**config.mk**
```make
export PLATFORM = ihp-sg13g2
export DESIGN_NAME = fft_frame_ctrl_flat
export DESIGN_NICKNAME = d
export VERILOG_FILES = /design/src/rtl/fft_pkg.sv /design/src/rtl/fft_frame_ctrl_if.sv /design/src/rtl/fft_peak2_track.sv /design/src/rtl/fft_frame_ctrl.sv /design/src/flat_wrapper.sv
export SDC_FILE = /design/constraint.sdc
export NUM_CORES = 1
export LEC_CHECK = 0
export ABC_AREA = 1
export BUFFER_PORTS_ARGS = -buffer_cell sg13g2_buf_2
export CAP_MARGIN = 5
export CORE_UTILIZATION = 39
export CTS_CLUSTER_SIZE = 5
export DETAILED_ROUTE_END_ITERATION = 8
export PLACE_DENSITY = 0.57
export REMOVE_ABC_BUFFERS = 1
export SLEW_MARGIN = 40
export SYNTH_ARGS = -nofsm -noshare
export SYNTH_HDL_FRONTEND = slang
export SYNTH_SLANG_ARGS = --single-unit
```
**constraint.sdc**
```tcl
create_clock -name clk -period 6.1 [get_ports clk]
set_input_delay 1.22 -clock clk [delete_from_list [all_inputs] [get_ports clk]]
set_output_delay 1.22 -clock clk [all_outputs]
set_load 0.03 [all_outputs]
```
**src/rtl/fft_pkg.sv**
```systemverilog
// Shared types and constants for the FFT frame controller slice.
//   BinW / MagW : FFT bin index and magnitude widths
//   NPointsDef  : default samples per FFT frame
//   fft_state_e : frame controller state encoding
//   bin_dist()  : absolute distance between two bin indices
package fft_pkg;

   localparam int unsigned BinW       = 11;
   localparam int unsigned MagW       = 28;
   localparam int unsigned NPointsDef = 2048;

   typedef logic [BinW-1:0] bin_t;
   typedef logic [MagW-1:0] mag_t;

   typedef enum logic [2:0] {
      StIdle,
      StSkip,
      StCapture,
      StProcess,
      StReport
   } fft_state_e;

   function automatic bin_t bin_dist(input bin_t a, input bin_t b);
      return (a > b) ? (a - b) : (b - a);
   endfunction

endpackage

```
**src/rtl/fft_frame_ctrl_if.sv**
```systemverilog
// Handshake bundle between the frame controller and the FFT core.
//   fft_adc_valid       : gated sample strobe into the FFT (controller -> core)
//   fft_enable          : FFT enable (controller -> core)
//   fft_ready_for_data  : core can accept a sample (core -> controller)
//   fft_processing_done : core finished the transform (core -> controller)
//   fft_magnitude_valid : fft_bin_index / fft_magnitude carry a result (core -> controller)
// Modports: master = controller side, slave = FFT core side.
interface fft_frame_ctrl_if;
   import fft_pkg::*;

   logic fft_adc_valid;
   logic fft_enable;
   logic fft_ready_for_data;
   logic fft_processing_done;
   logic fft_magnitude_valid;
   bin_t fft_bin_index;
   mag_t fft_magnitude;

   modport master (
      output fft_adc_valid,
      output fft_enable,
      input  fft_ready_for_data,
      input  fft_processing_done,
      input  fft_magnitude_valid,
      input  fft_bin_index,
      input  fft_magnitude
   );

   modport slave (
      input  fft_adc_valid,
      input  fft_enable,
      output fft_ready_for_data,
      output fft_processing_done,
      output fft_magnitude_valid,
      output fft_bin_index,
      output fft_magnitude
   );

endinterface

```
**src/rtl/fft_peak2_track.sv**
```systemverilog
// Tracks the two largest FFT magnitudes, keeping peak2 at least GUARD_BINS+1 bins from peak1.
//   clk, rst            : clock, synchronous active-high reset
//   clear               : zero both peaks (start of a new frame)
//   mag_valid, bin, mag : candidate result; only MIN_BIN <= bin < N_POINTS/2 is considered
//   peak1_*/peak2_*     : current largest / second largest (bin, magnitude)
module fft_peak2_track
   import fft_pkg::*;
#(
   parameter int unsigned N_POINTS   = NPointsDef,
   parameter int unsigned MIN_BIN    = 1,
   parameter int unsigned GUARD_BINS = 2
) (
   input  logic clk,
   input  logic rst,
   input  logic clear,
   input  logic mag_valid,
   input  bin_t bin,
   input  mag_t mag,
   output bin_t peak1_bin,
   output mag_t peak1_mag,
   output bin_t peak2_bin,
   output mag_t peak2_mag
);

   localparam bin_t MinBin   = bin_t'(MIN_BIN);
   localparam bin_t BinLimit = bin_t'(N_POINTS / 2);
   localparam bin_t Guard    = bin_t'(GUARD_BINS);

   logic in_range;
   logic far;

   // Only the non-mirrored half of the spectrum is searched.
   assign in_range = mag_valid && (bin >= MinBin) && (bin < BinLimit);
   assign far      = bin_dist(bin, peak1_bin) > Guard;

   // Strict compares: an equal magnitude never displaces the earlier (lower) bin.
   always_ff @(posedge clk) begin
      if (rst || clear) begin
         peak1_bin <= '0;
         peak1_mag <= '0;
         peak2_bin <= '0;
         peak2_mag <= '0;
      end else if (in_range) begin
         if (mag > peak1_mag) begin
            if (far) begin
               peak2_bin <= peak1_bin;
               peak2_mag <= peak1_mag;
            end
            peak1_bin <= bin;
            peak1_mag <= mag;
         end else if ((mag > peak2_mag) && far) begin
            peak2_bin <= bin;
            peak2_mag <= mag;
         end
      end
   end

endmodule

```
**src/rtl/fft_frame_ctrl.sv**
```systemverilog
// FFT frame controller: discards SKIP_SAMPLES leading ADC samples, forwards N_POINTS samples
// to the FFT core, then tracks the two strongest bins of the result and reports them.
//   clk, rst          : clock, synchronous active-high reset
//   start / cont      : frame request pulse / re-arm after each report
//   abort             : cancel the current frame (no result)
//   adc_valid_in      : ADC sample strobe
//   fft               : FFT core handshake bundle (master modport)
//   peak1_* / peak2_* : strongest / second strongest bin and magnitude
//   result_valid      : one-cycle pulse while the frame result is reported
//   busy              : frame in progress
//   timeout_err       : one-cycle pulse when the FFT core never finishes
//   frame_cnt         : completed frames, wrapping
// Build option: define FFT_FRAME_CTRL_WDOG_EN to enable the PROCESS-state watchdog.
module fft_frame_ctrl
   import fft_pkg::*;
#(
   parameter int unsigned N_POINTS     = NPointsDef,
   parameter int unsigned SKIP_SAMPLES = 352,
   parameter int unsigned MIN_BIN      = 1,
   parameter int unsigned GUARD_BINS   = 2,
   parameter int unsigned TIMEOUT_CYC  = 200000
) (
   input  logic              clk,
   input  logic              rst,
   input  logic              start,
   input  logic              cont,
   input  logic              abort,
   input  logic              adc_valid_in,
   fft_frame_ctrl_if.master  fft,
   output bin_t              peak1_bin,
   output mag_t              peak1_mag,
   output bin_t              peak2_bin,
   output mag_t              peak2_mag,
   output logic              result_valid,
   output logic              busy,
   output logic              timeout_err,
   output logic [15:0]       frame_cnt
);

   localparam int unsigned CntMax = (N_POINTS > SKIP_SAMPLES) ? N_POINTS : SKIP_SAMPLES;
   localparam int unsigned CntW   = $clog2(CntMax + 1);
   localparam logic [CntW-1:0] SkipLast = CntW'((SKIP_SAMPLES == 0) ? 0 : SKIP_SAMPLES - 1);
   localparam logic [CntW-1:0] CaptLast = CntW'(N_POINTS - 1);
   // With nothing to discard a frame starts straight in CAPTURE.
   localparam fft_state_e EntrySt = (SKIP_SAMPLES == 0) ? StCapture : StSkip;

   if (TIMEOUT_CYC == 0 || N_POINTS < 2 || N_POINTS / 2 > (1 << BinW)) begin : g_param_check
      $error("fft_frame_ctrl: unsupported parameter set");
   end

   fft_state_e      state_q;
   logic [CntW-1:0] smp_cnt_q;
   logic            fwd;
   logic            clear_peaks;
   logic            track_valid;

   assign fwd               = adc_valid_in && fft.fft_ready_for_data && (state_q == StCapture);
   assign fft.fft_adc_valid = fwd;
   assign fft.fft_enable    = (state_q != StIdle);
   assign busy              = (state_q != StIdle);

   // Peaks restart whenever a new frame is armed, from IDLE or by re-arm out of REPORT.
   always_comb begin
      clear_peaks = 1'b0;
      if (!abort) begin
         if ((state_q == StIdle) && start) clear_peaks = 1'b1;
         if ((state_q == StReport) && cont) clear_peaks = 1'b1;
      end
   end

   assign track_valid = fft.fft_magnitude_valid && (state_q == StProcess) && !abort;

`ifdef FFT_FRAME_CTRL_WDOG_EN
   localparam int unsigned WdogW = $clog2(TIMEOUT_CYC + 1);
   localparam logic [WdogW-1:0] WdogLast = WdogW'(TIMEOUT_CYC - 1);

   logic [WdogW-1:0] wdog_cnt_q;
   logic             timeout_q;

   assign timeout_err = timeout_q;
`else
   assign timeout_err = 1'b0;
`endif

   always_ff @(posedge clk) begin
      if (rst) begin
         state_q      <= StIdle;
         smp_cnt_q    <= '0;
         frame_cnt    <= '0;
         result_valid <= 1'b0;
`ifdef FFT_FRAME_CTRL_WDOG_EN
         wdog_cnt_q   <= '0;
         timeout_q    <= 1'b0;
`endif
      end else begin
         result_valid <= 1'b0;
`ifdef FFT_FRAME_CTRL_WDOG_EN
         timeout_q    <= 1'b0;
         // Counts cycles spent in PROCESS; restarts from 0 on every entry.
         wdog_cnt_q   <= (state_q == StProcess) ? wdog_cnt_q + 1'b1 : '0;
`endif
         if (abort) begin
            state_q   <= StIdle;
            smp_cnt_q <= '0;
         end else begin
            unique case (state_q)
               StIdle: begin
                  if (start) begin
                     state_q   <= EntrySt;
                     smp_cnt_q <= '0;
                  end
               end
               StSkip: begin
                  if (adc_valid_in) begin
                     if (smp_cnt_q == SkipLast) begin
                        state_q   <= StCapture;
                        smp_cnt_q <= '0;
                     end else begin
                        smp_cnt_q <= smp_cnt_q + 1'b1;
                     end
                  end
               end
               StCapture: begin
                  // Strobes the core cannot accept are dropped and not counted.
                  if (fwd) begin
                     if (smp_cnt_q == CaptLast) begin
                        state_q   <= StProcess;
                        smp_cnt_q <= '0;
                     end else begin
                        smp_cnt_q <= smp_cnt_q + 1'b1;
                     end
                  end
               end
               StProcess: begin
                  if (fft.fft_processing_done) begin
                     state_q      <= StReport;
                     result_valid <= 1'b1;
                     frame_cnt    <= frame_cnt + 16'd1;
                  end
`ifdef FFT_FRAME_CTRL_WDOG_EN
                  else if (wdog_cnt_q == WdogLast) begin
                     state_q   <= StIdle;
                     timeout_q <= 1'b1;
                  end
`endif
               end
               StReport: begin
                  state_q   <= cont ? EntrySt : StIdle;
                  smp_cnt_q <= '0;
               end
               default: begin
                  state_q   <= StIdle;
                  smp_cnt_q <= '0;
               end
            endcase
         end
      end
   end

   fft_peak2_track #(
      .N_POINTS   (N_POINTS),
      .MIN_BIN    (MIN_BIN),
      .GUARD_BINS (GUARD_BINS)
   ) u_peak2_track (
      .clk       (clk),
      .rst       (rst),
      .clear     (clear_peaks),
      .mag_valid (track_valid),
      .bin       (fft.fft_bin_index),
      .mag       (fft.fft_magnitude),
      .peak1_bin (peak1_bin),
      .peak1_mag (peak1_mag),
      .peak2_bin (peak2_bin),
      .peak2_mag (peak2_mag)
   );

endmodule

```
**src/flat_wrapper.sv**
```systemverilog
// flat-port wrapper written by rule: the top's interface ports become plain ports
module fft_frame_ctrl_flat import fft_pkg::*;
#(
   parameter int unsigned N_POINTS     = NPointsDef,
   parameter int unsigned SKIP_SAMPLES = 352,
   parameter int unsigned MIN_BIN      = 1,
   parameter int unsigned GUARD_BINS   = 2,
   parameter int unsigned TIMEOUT_CYC  = 200000
)
  (clk, rst, start, cont, abort, adc_valid_in, peak1_bin, peak1_mag, peak2_bin, peak2_mag, result_valid, busy, timeout_err, frame_cnt, fft_fft_adc_valid, fft_fft_enable, fft_fft_ready_for_data, fft_fft_processing_done, fft_fft_magnitude_valid, fft_fft_bin_index, fft_fft_magnitude);
  fft_frame_ctrl_if fft_i ();
  input  logic clk;
  input  logic rst;
  input  logic start;
  input  logic cont;
  input  logic abort;
  input  logic adc_valid_in;
  output bin_t peak1_bin;
  output mag_t peak1_mag;
  output bin_t peak2_bin;
  output mag_t peak2_mag;
  output logic result_valid;
  output logic busy;
  output logic timeout_err;
  output logic [15:0] frame_cnt;
  output wire logic [$bits(fft_i.fft_adc_valid)-1:0] fft_fft_adc_valid;
  output wire logic [$bits(fft_i.fft_enable)-1:0] fft_fft_enable;
  input wire logic [$bits(fft_i.fft_ready_for_data)-1:0] fft_fft_ready_for_data;
  input wire logic [$bits(fft_i.fft_processing_done)-1:0] fft_fft_processing_done;
  input wire logic [$bits(fft_i.fft_magnitude_valid)-1:0] fft_fft_magnitude_valid;
  input wire logic [$bits(fft_i.fft_bin_index)-1:0] fft_fft_bin_index;
  input wire logic [$bits(fft_i.fft_magnitude)-1:0] fft_fft_magnitude;
  assign fft_fft_adc_valid = fft_i.fft_adc_valid;
  assign fft_fft_enable = fft_i.fft_enable;
  assign fft_i.fft_ready_for_data = fft_fft_ready_for_data;
  assign fft_i.fft_processing_done = fft_fft_processing_done;
  assign fft_i.fft_magnitude_valid = fft_fft_magnitude_valid;
  assign fft_i.fft_bin_index = fft_fft_bin_index;
  assign fft_i.fft_magnitude = fft_fft_magnitude;
  fft_frame_ctrl #(.N_POINTS(N_POINTS), .SKIP_SAMPLES(SKIP_SAMPLES), .MIN_BIN(MIN_BIN), .GUARD_BINS(GUARD_BINS), .TIMEOUT_CYC(TIMEOUT_CYC)) u_core (.clk(clk), .rst(rst), .start(start), .cont(cont), .abort(abort), .adc_valid_in(adc_valid_in), .fft(fft_i), .peak1_bin(peak1_bin), .peak1_mag(peak1_mag), .peak2_bin(peak2_bin), .peak2_mag(peak2_mag), .result_valid(result_valid), .busy(busy), .timeout_err(timeout_err), .frame_cnt(frame_cnt));
endmodule
```
# After elaboration in Yosys (flattened, before gate mapping)
# Cells that the tools add are included.
# classes
bitwise_logic,2
reduce_logical,21
n_addsub,4
eq_ne,13
magnitude_cmp,6
mux,25
# ops
op,count
$mux W28,3
$mux W12,5
$gt A28 B28 Y1,2
$pmux W12 S4,1
$mux W11,4
$sub A11 B11 Y11,2
$mux W3,6
$add A16 B1 Y16 const B,1
$pmux W3 S5,1
$add A12 B1 Y12 const B,1
$eq A12 B11 Y1 const B,1
$eq A12 B9 Y1 const B,1
$ne A2 B2 Y1 const B,6
$ge A11 B1 Y1 const B,1
$gt A11 B11 Y1,1
$gt A11 B2 Y1 const B,1
$lt A11 B11 Y1 const B,1
$logic_and A1 B1 Y1,9
$eq A3 B2 Y1 const B,2
$reduce_and A3 Y1,2
$reduce_and A6 Y1,1
$mux W1,5
$reduce_and A4 Y1,1
$eq A3 B1 Y1 const B,1
other kinds (11),12
# totals
register_bits,110
out_inout_bits,99
wordCells,79

# Depth between registers and ports, before layout
# Gate-level depths: netlist (run 1).
# depth
word_depth,6
ltp_mapped,26

# By module
# Synthesis (run 1) repeated with hierarchy kept, for this count alone.
# hier_totals
cells_unflattened,1125
area_unflattened_um2,13850.4
# by_module_without_submodules
mod,seq_area_each_um2,cells_per_inst,n_inst,area_each_um2
fft_peak2_track,3821.1,903,1,10760.5
fft_frame_ctrl,1567.6,222,1,3089.9

# Worst setup path before layout (run 1)
# OpenSTA, ideal clock, no wires.
# synth_path
path_type,input -> register
startpoint,in fft_fft_bin_index[1]
endpoint,reg u_core.u_peak2_track.peak2_bin[0]
arrival_time_ns,2.742
required_time_ns,5.980
slack_ns,3.238
n_path_buf,5
stages,23
cell_sequence,buf_4 -> xnor2_1 -> nand3_1 -> nand2_1 -> nand2_1 -> nand2_1 -> nand2_1 -> nand3_1 -> nand2_1 -> nand2_2 -> nand2_2 -> buf_4 -> nand2_1 -> nand2_1 -> xnor2_1 -> nor2b_1 -> nand3_1 -> buf_2 -> buf_4 -> buf_4 -> nand3_1 -> nand2_1 -> nor2b_1
# synth_via
elab_chain_cells,6
word_cells_on_any_way,13
# synth_rtl
item,line_no,source
"start, declared",flat_wrapper.sv:31,input wire logic [$bits(fft_i.fft_bin_index)-1:0] fft_fft_bin_index;
$sub A11 B11 Y11 / $gt A11 B11 Y1 (equally long branches),fft_pkg.sv:24,return (a > b) ? (a - b) : (b - a);
$mux W11,fft_pkg.sv:24,
$gt A11 B2 Y1,fft_peak2_track.sv:34,"assign far = bin_dist(bin, peak1_bin) > Guard;"
$logic_and A1 B1 Y1,fft_peak2_track.sv:51,end else if ((mag > peak2_mag) && far) begin
$reduce_bool A2 Y1 (no source line),-,
$reduce_and A3 Y1 (no source line) (*),-,
"end signal, assigned",fft_peak2_track.sv:46,peak2_bin <= peak1_bin;
"end signal, assigned",fft_peak2_track.sv:52,peak2_bin <= bin;
"end, declared",fft_peak2_track.sv:21,"output bin_t peak2_bin,"
# Every way passes the cells marked *; elsewhere a longest branch is shown, timed or not.
# A chain may end at the register's enable or synchronous reset.

# Final worst setup path (run 1)
# layout_path
startpoint,in fft_fft_bin_index[8]
endpoint,reg u_core.u_peak2_track.peak2_bin[4]
# Same word-level chain as after synthesis.

==> results of run 1 <==
-- Yosys cell counts --
cell | number | area, sq um
inv_1 | 150 | 816
and4_1 | 1 | 14.5
nor3_1 | 36 | 327
nor2_1 | 130 | 943
a221oi_1 | 3 | 43.5
nand3b_1 | 8 | 102
nand2_2 | 15 | 163
a21oi_1 | 112 | 1020
buf_1 | 42 | 305
tiehi | 1 | 7.26
nor4_1 | 6 | 65.3
nand4_1 | 15 | 163
nor2_2 | 4 | 43.5
a21o_1 | 5 | 63.5
nand3_1 | 66 | 599
nand2_1 | 179 | 1300
dfrbpq_1 | 110 | 5390
nor2b_2 | 7 | 88.9
nor2b_1 | 47 | 426
inv_2 | 5 | 36.3
and3_1 | 5 | 63.5
nand2b_2 | 1 | 14.5
buf_8 | 4 | 94.3
tielo | 1 | 7.26
buf_2 | 13 | 118
buf_4 | 4 | 58.1
inv_4 | 4 | 43.5
nor3_2 | 2 | 32.7
and2_1 | 5 | 45.4
nand2b_1 | 33 | 299
o21ai_1 | 67 | 608
xnor2_1 | 8 | 116
a22oi_1 | 25 | 271
-- cells by family after synthesis --
group,count (synthesis),synth area share
and+or+nand+nor,560,0.343
xor gates and xnor gates,8,0.00849
other,2,0.00106
AOI/OAI and AO/OA,212,0.146
buffers and inverters,222,0.108
DFF,110,0.394
-- cell type report --
type,instances,area (sq um)
Sequential cell,110,5390
Clock buffer,17,749
Multi-Input combinational cell,780,6810
Timing Repair Buffer,200,1710
Tie cell,111,806
Fill cell,2237,18200
Inverter,159,896
Clock inverter,2,10.9
-- how the worst max path moves through the flow --
stage	depth (start not counted)	end	slack (ns)	startpoint
CTS	22	u_core.u_peak2_track.peak2_bin[1]	2.33	fft_fft_bin_index[8]
detailed placement	22	u_core.u_peak2_track.peak2_bin[4]	2.02	fft_fft_bin_index[8]
global route	22	u_core.u_peak2_track.peak2_bin[3]	1.94	fft_fft_bin_index[8]
finish	22	u_core.u_peak2_track.peak2_bin[4]	2.37	fft_fft_bin_index[8]
floorplan	15	u_core.u_peak2_track.peak2_bin[0]	0.61	fft_fft_magnitude[6]
global placement	23	u_core.u_peak2_track.peak2_bin[3]	2.14	fft_fft_bin_index[8]
-- placed cells by master (no fill, tap or decap), types with 5 or more instances in the layout --
master,netlist,final
o21ai_1,67,67
a21oi_1,112,112
nand2b_1,33,33
a21o_1,5,5
xnor2_1,8,8
nor3_1,36,36
nand3_1,66,66
nor2b_1,47,47
nand2_2,15,15
nand2_1,179,179
nor4_1,6,6
nand3b_1,8,8
buf_2,13,145
nor2_1,130,130
buf_16,0,16
tiehi,1,110
a22oi_1,25,25
dfrbpq_1,110,110
nor2b_2,7,7
inv_2,5,5
nand4_1,15,15
inv_1,150,152
buf_1,42,55
and2_1,5,5
and3_1,5,5
-- per-layer routing --
metal | vias up | wire (um) | GRT usage
Metal5 | - | 0 | 0
Metal4 | 0 | 548 | 0
Metal3 | 77 | 13000 | 0.128
Metal2 | 3229 | 16700 | 0.205
Metal1 | 4080 | - | -
-- sequential cells by signal (all words and copies together) (netlist names) --
register / count
u_core.smp_cnt_q: 12
u_core.state_q: 3
u_core.u_peak2_track.peak1_bin: 11
u_core.u_peak2_track.peak1_mag: 28
u_core.frame_cnt: 16
u_core.u_peak2_track.peak2_mag: 28
u_core.result_valid: 1
u_core.u_peak2_track.peak2_bin: 11
-- stage by stage --
step           hold slack [ns]  std cells   util  area (sq um)
6_report                 0.290       1379  0.473         16400
5_1_grt                  0.321       1379  0.473         16400
4_1_cts                  0.291       1379  0.473         16400
3_5_place_dp             0.283       1360  0.451         15600
3_3_place_gp             0.282       1360  0.451         15600
2_1_floorplan            0.270       1160      -         13900
-- worst max-delay path: cells and delay by family --
kind	cells	cell delay, ns
buffers and inverters	6	0.90
AND/OR/NAND/NOR	16	1.82
-- report_power, final --
group	total, mW	internal [mW]	switching [mW]
clock	0.606	0.394	0.211
combinational	0.140	0.0456	0.0941
sequential	0.984	0.982	0.00229
total	1.73	1.42	0.307
==> results.md, run 1 <==
* Drt wl/cell at approximately 22 um
* Global-route wire length before repair at between 40000 and 50000 um
* Post-synthesis sequential area ratio at 0.394
* Worst reg-to-reg setup slack at roughly 3.1 ns
* Clock Skews at 0.00429 ns
* Post-CTS setup buffers at 0
* Synthesized area at 13700 sq um
* Critical path arrival at 3.92 ns
* Setup-failing EPs final at 0
* Num CTS Buffers at 17
* Final worst setup slack at about 2.4 ns
* Critical setup path kind: input port to flip-flop
* Die W at 222 um
* Worst Setup Slack post-DPL at 2.02 ns
* Vias at 7386
* Crit Reg-Reg Endpoint: u_core.u_peak2_track.peak2_bin[4]
* CTS H-tree lvls at 4
* RD Place Congestion at 0.514
* Root buf cell: buf_8
* Initial drt markers at 379
* Die ar. at 49400 sq um
* Setup TNS at 0 ns
* Max-cap violation count at 0
* DIE HEIGHT at 222 um
* Synth Register Bits at 110
* Run status: finished, violations left
* Setup crit end kind: flip-flop
* Via count of the first global-routing pass at 7389
* N_taps at 0
* Hold buffer count at cts at 0
* DRC viols at 0
* Skew-Pair Late Insertion Delay at around 0.3 ns
* Clk sinks at 110
* FMAX at 268 MHz
* Fraction of layout cells with a size suffix above 1 at 0.145
* Pin count of the biggest net entering global routing at 17
* Dpl hpwl at 25200 um
* Hold path depth at 2
* Worst-Margin Slew at roughly 0.33 ns
* Clk buf depth at 2
* Max Slew Vio Count at 0
* Power, Total at roughly 1.7 mW
* Minimum clock period at 3.73 ns
* Fin crit share at 0.612
* RSZ-0062 raised after global routing: no
* Worst hold path type: flip-flop to flip-flop
* Core Box Area at 34600 sq um
* FP Rows at between 40 and 50
* Drt first pass iters at 4
* Avg Synthesized Cell Area at 12.3 sq um
* Initial Util at 0.396
* Ant. Diodes at 0
* Port bufs at 145
* Nets at around 1400
* Worst r2r path cells at 22
* Rel. slew slack at 0.869
* CP required at 6.29 ns
* Worst r2r src: u_core.u_peak2_track.peak1_bin[8]
* Total Routing Usage GR at 0.0813
* CP startpoint kind: input port
* Hold endpoint: u_core.smp_cnt_q[2]
* PD cells at 106 nW/um^2
* Area growth from synthesis to layout at 19.7%
* Worst Path Max Fanout at 8
* Gate Count Post-Synth at 1114
* Top Ports at 147
* Via/cell ratio at between 5 and 6
* Post_cts resized at 0
* Synthesis Warnings at 1
* Crit path cell chain: buf_2 > nor2_1 > nor2_1 > inv_1 > nor2_2 > and4_1 > nand4_1 > nand2_2 > buf_1 > nand2_1 > nand2_1 > nor2_1 > nor2_1 > nand2_1 > nor2_1 > nand3_1 > nand2_2 > buf_1 > buf_1 > buf_1 > nand2b_1 > nor2b_1
* Synth unique cells at 33
* Reg clk slew, reported paths at 0.03 ns
* Largest stage delay on the critical path at 0.27 ns
* Final Hold Vio Count at 0
* Final antenna-violating net count at 0
* CP most frequent cell: nor2_1
* CP max stage cell: nand4_1
* Leakage power figure at 1180 nW
* Overflow after GRT at 0
* Initial antenna violation count at 0
* VDD IR max at 983 uV
* Max-fanout violation count at 1
* Worst hold path startpoint: u_core.smp_cnt_q[2]
* Failing checks: max-fanout violations
* WL final at 30200 um
* CTS tree: done
(Power assumes the default switching activity.)
==> run 2, diff against run 1 <==
--- a/config.mk
+++ b/config.mk
@@ -5,13 +5,13 @@
 export SDC_FILE = /design/constraint.sdc
 export NUM_CORES = 1
 export LEC_CHECK = 0
-export ABC_AREA = 1
+export ABC_AREA = 0
 export BUFFER_PORTS_ARGS = -buffer_cell sg13g2_buf_2
 export CAP_MARGIN = 5
 export CORE_UTILIZATION = 39
 export CTS_CLUSTER_SIZE = 5
 export DETAILED_ROUTE_END_ITERATION = 8
-export PLACE_DENSITY = 0.57
+export PLACE_DENSITY = 0.56
 export REMOVE_ABC_BUFFERS = 1
 export SLEW_MARGIN = 40
 export SYNTH_ARGS = -nofsm -noshare
==> constraint.sdc (replaced) <==
create_clock -name clk -period 3.7 [get_ports clk]
set_input_delay 0.74 -clock clk [delete_from_list [all_inputs] [get_ports clk]]
set_output_delay 0.74 -clock clk [all_outputs]
set_load 0.03 [all_outputs]
==> run 2 against run 1 <==
Register-to-register slack worse by 2.2 ns. Final cell count decreased by 2.1%. Total power increased by 63%. Routed wire length grew 16%. Count of clock-buffer cells in the layout stayed put. Highest routed layer is now Metal5. Worst setup slack worse by 1.6 ns. Critical path type unchanged. Non-clock buffer count grew 14. Via count up 7.7%. The run still ends with max-fanout violations unresolved.
==> results.md, run 2 <==
* Dpl cells at 1331 (-2.1%)
* Setup crit end kind: flip-flop
* WL final at 35000 um (+16%)
* Most frequent cells after synthesis: nand2_1, a21oi_1, dfrbpq_1
* Fraction of layout cells with a size suffix above 1 at 0.137 (-0.00800)
* Drt first pass iters at 4 (unchanged)
* WHS at 0.317 ns (+0.0271 ns)
* Global-route wire length before repair at 54500 um (+16%)
* Hold path depth at 2 (unchanged)
* Final worst setup slack at 0.810 ns (-1.56 ns)
* PD cells at 162 nW/um^2 (+53%)
* Worst hold path type: flip-flop to flip-flop
* Num CTS Buffers at 17 (unchanged)
* RSZ-0062 raised after global routing: no
* Post-synthesis simple-gate area fraction at 0.307 (-0.0358)
* VDD IR max at 3400 uV (+250%)
* Via/cell ratio at 5.89 (+10%)
* Clock Power Share at 0.358 (+0.008)
* Skew-Pair Late Insertion Delay at 0.30 ns (about the same)
* Via count of the first global-routing pass at 8101 (+9.6%)
* Reg clk slew, reported paths at 0.03 ns (about the same)
* Max Slew Vio Count at 0 (unchanged)
* Top FF cell, synth: dfrbpq_1
* Final Hold Vio Count at 0 (unchanged)
* Post_cts resized at 0 (unchanged)
* DRC viols at 0 (unchanged)
* Critical path arrival at 3.07 ns (-0.85 ns)
* Post-Layout Cell Count at 1350 (-2.1%)
* P_sw at 489 uW (+59%)
* Port bufs at 145 (unchanged)
* Net Sw Frac at 0.174 (-0.00378)
* CTS tree: done
* Worst reg-to-reg setup slack at 0.96 ns (-2.18 ns)
* Worst Setup Slack post-DPL at 0.483 ns (-1.53 ns)
* FMAX at 346 MHz
* CTS H-tree lvls at 4 (unchanged)
* Post-synthesis sequential area ratio at 0.361 (-0.0330)
* Mux contribution to synthesized area at 0.0510 (+0.0510)
* Clk sinks at 110 (unchanged)
* Metal2 Routed Length at 18100 um (+8.4%)
* Worst r2r path cells at 16 (-27%)
* Hold endpoint: u_core.smp_cnt_q[4]
* Die W at 231 um (+3.8%)
* Clock Skews at 0.00566 ns (+0.00137 ns)
* Critical setup path kind: input port to flip-flop
* Failing checks: max-fanout violations
* Max-fanout violation count at 1 (unchanged)
* Most area-hungry cell type in the Yosys netlist: dfrbpq_1
* Most frequent cells in the layout: nand2_1, buf_2, a21oi_1, dfrbpq_1, tiehi
* Worst-Margin Slew at 0.448 ns (+0.120 ns)
* Avg Synthesized Cell Area at 13.6 sq um (+11%)
* Metal3 Wirelength at 16100 um (+24%)
* Final core utilization at 0.461 (-0.0124)
* Cell area after placement at 16600 sq um (+6.3%)
* Synthesized area at 14900 sq um (+9.1%)
* Most common cell after layout, fill and taps aside: nand2_1
* Final antenna-violating net count at 0 (unchanged)
* Post-CTS setup buffers at 0 (unchanged)
* CP required at 3.88 ns (-2.41 ns)
* Initial drt markers at 393 (+3.7%)
* Leakage power figure at 1340 nW (+13%)
* Core Box Area at 37700 sq um (+8.9%)
* Vias at 7952 (+7.7%)
* Top layer in use: Metal5
* FP Rows at 51 (+4.1%)
* Die ar. at 53200 sq um (+7.7%)
* Clk buf depth at 2 (unchanged)
* Seq pwr share at 0.573 (+0.004)
* Top Ports at 147 (unchanged)
* N_taps at 0 (unchanged)
* Fillers at 2347 (+4.9%)
* Synthesis Warnings at 1 (unchanged)
* Synth unique cells at 39 (+18%)
* Setup TNS at 0 ns (unchanged)
* Nets at 1398 (-2.0%)
* Synth Register Bits at 110 (unchanged)
* Initial Util at 0.397 (+0.000912)
* Crit Reg-Reg Endpoint: u_core.u_peak2_track.peak2_mag[5]
* Largest family of logic cells by synthesized area: simple AND/OR/NAND/NOR gates
* Overflow after GRT at 0 (unchanged)
* Comb pwr share at 0.069 (-0.012)
* Worst Path Max Fanout at 8 (unchanged)
* Max-cap violation count at 0 (unchanged)
* Int Pwr at 2.32 mW (+63%)
* Fin crit share at 0.781
* Root buf cell: buf_8
* Power, Total at 2.81 mW (+63%)
* XOR/XNOR share of the synthesized area at 0.0544 (+0.0459)
* Total Routing Usage GR at 0.0865 (+0.00515)
* Worst r2r src: u_core.u_peak2_track.peak1_bin[2]
* Leading registers by flop count: u_core.u_peak2_track.peak1_mag x28, u_core.u_peak2_track.peak2_mag x28, u_core.frame_cnt x16
* Gate Count Post-Synth at 1097 (-1.5%)
* Pin count of the biggest net entering global routing at 17 (unchanged)
* Setup-failing EPs final at 0 (unchanged)
* CP startpoint kind: input port
* Worst hold path startpoint: u_core.smp_cnt_q[4]
* Minimum clock period at slightly below 3 ns
* Cell with the most instances after synthesis: nand2_1
* RD Place Congestion at 0.538 (+4.7%)
* Complex-gate fraction of the synthesized area at 0.145 (-0.000935)
* Area contributors post-synth: dfrbpq_1, nand2_1, a21oi_1
* Ant. Diodes at 0 (unchanged)
* Area share of the largest cell type after synthesis at 0.361 (-0.0330)
* Drt wl/cell at 25.9 um (+18%)
* Hold buffer count at cts at 0 (unchanged)
* Area growth from synthesis to layout at 16.3%
* Dpl hpwl at 28100 um (+11%)
* DIE HEIGHT at 231 um (+3.8%)
* Run status: finished, violations left
* Design Area, Final at 17400 sq um (+6.0%)
* WL Metal4 at 835 um (+52%)
* Rel. slew slack at 0.821 (-0.0478)
* Initial antenna violation count at 0 (unchanged)
[run 2: layout make-up]
type | instances | area (sq um) | area share
inverter | 47 | 256 | 0.0147
multi-input combinational | 849 | 8330 | 0.480
timing repair buffer | 214 | 1820 | 0.105
sequential | 110 | 5390 | 0.310
tie | 111 | 806 | 0.0464
clock inverter | 2 | 10.9 | 0.000627
clock buffer | 17 | 749 | 0.0432
[run 2: kinds of logic after synthesis]
| group | count (synthesis) |
|---|---|
| simple gates | 533 |
| compound gates | 218 |
| buf+inv | 136 |
| flops | 110 |
| xor+xnor | 56 |
| mux | 42 |
| other cells | 2 |
[run 2: worst max path at each step]
stage / from / to / slack (ns) / cells past startpoint
6_report: fft_fft_bin_index[1] / u_core.u_peak2_track.peak2_mag[5] / 0.81 / 16
3_5_place_dp: fft_fft_bin_index[1] / u_core.u_peak2_track.peak2_mag[5] / 0.48 / 16
4_1_cts: fft_fft_bin_index[1] / u_core.u_peak2_track.peak2_mag[5] / 0.80 / 16
5_1_grt: fft_fft_magnitude[22] / u_core.u_peak2_track.peak2_mag[2] / 0.57 / 15
3_3_place_gp: fft_fft_magnitude[20] / u_core.u_peak2_track.peak2_mag[7] / 0.51 / 15
2_1_floorplan: fft_fft_magnitude[14] / u_core.u_peak2_track.peak1_bin[0] / 0.17 / 11
[run 2: metal layers]
layer / vias up / track usage
Metal5: - / 0
Metal4: 2 / 0.00179
Metal3: 149 / 0.143
Metal2: 3642 / 0.208
Metal1: 4159 / -
[run 2: worst max-delay path, cell delays in order]
cell and delay, ns:
buf_2 0.09, nand2b_2 0.16, a21oi_2 0.12, a21o_1 0.18, nor3_2 0.06, or4_1 0.24
buf_1 0.16, buf_1 0.11, a221oi_1 0.14, mux2_1 0.13, or4_1 0.09, nand4_1 0.14
nand2_2 0.15, buf_1 0.20, buf_2 0.18, mux2_1 0.18
[run 2: power groups by stage]
| stage | Combinational (mW) | Clock (mW) | Sequential, mW |
|---|---|---|---|
| after detailed placement | 0.191 | 0 | 1.63 |
| after global placement | 0.192 | 0 | 1.63 |
| after global routing | 0.216 | 1.08 | 1.61 |
| after CTS | 0.192 | 1.03 | 1.61 |
| after floorplan | 0.105 | 0 | 1.63 |
| final | 0.194 | 1.01 | 1.61 |
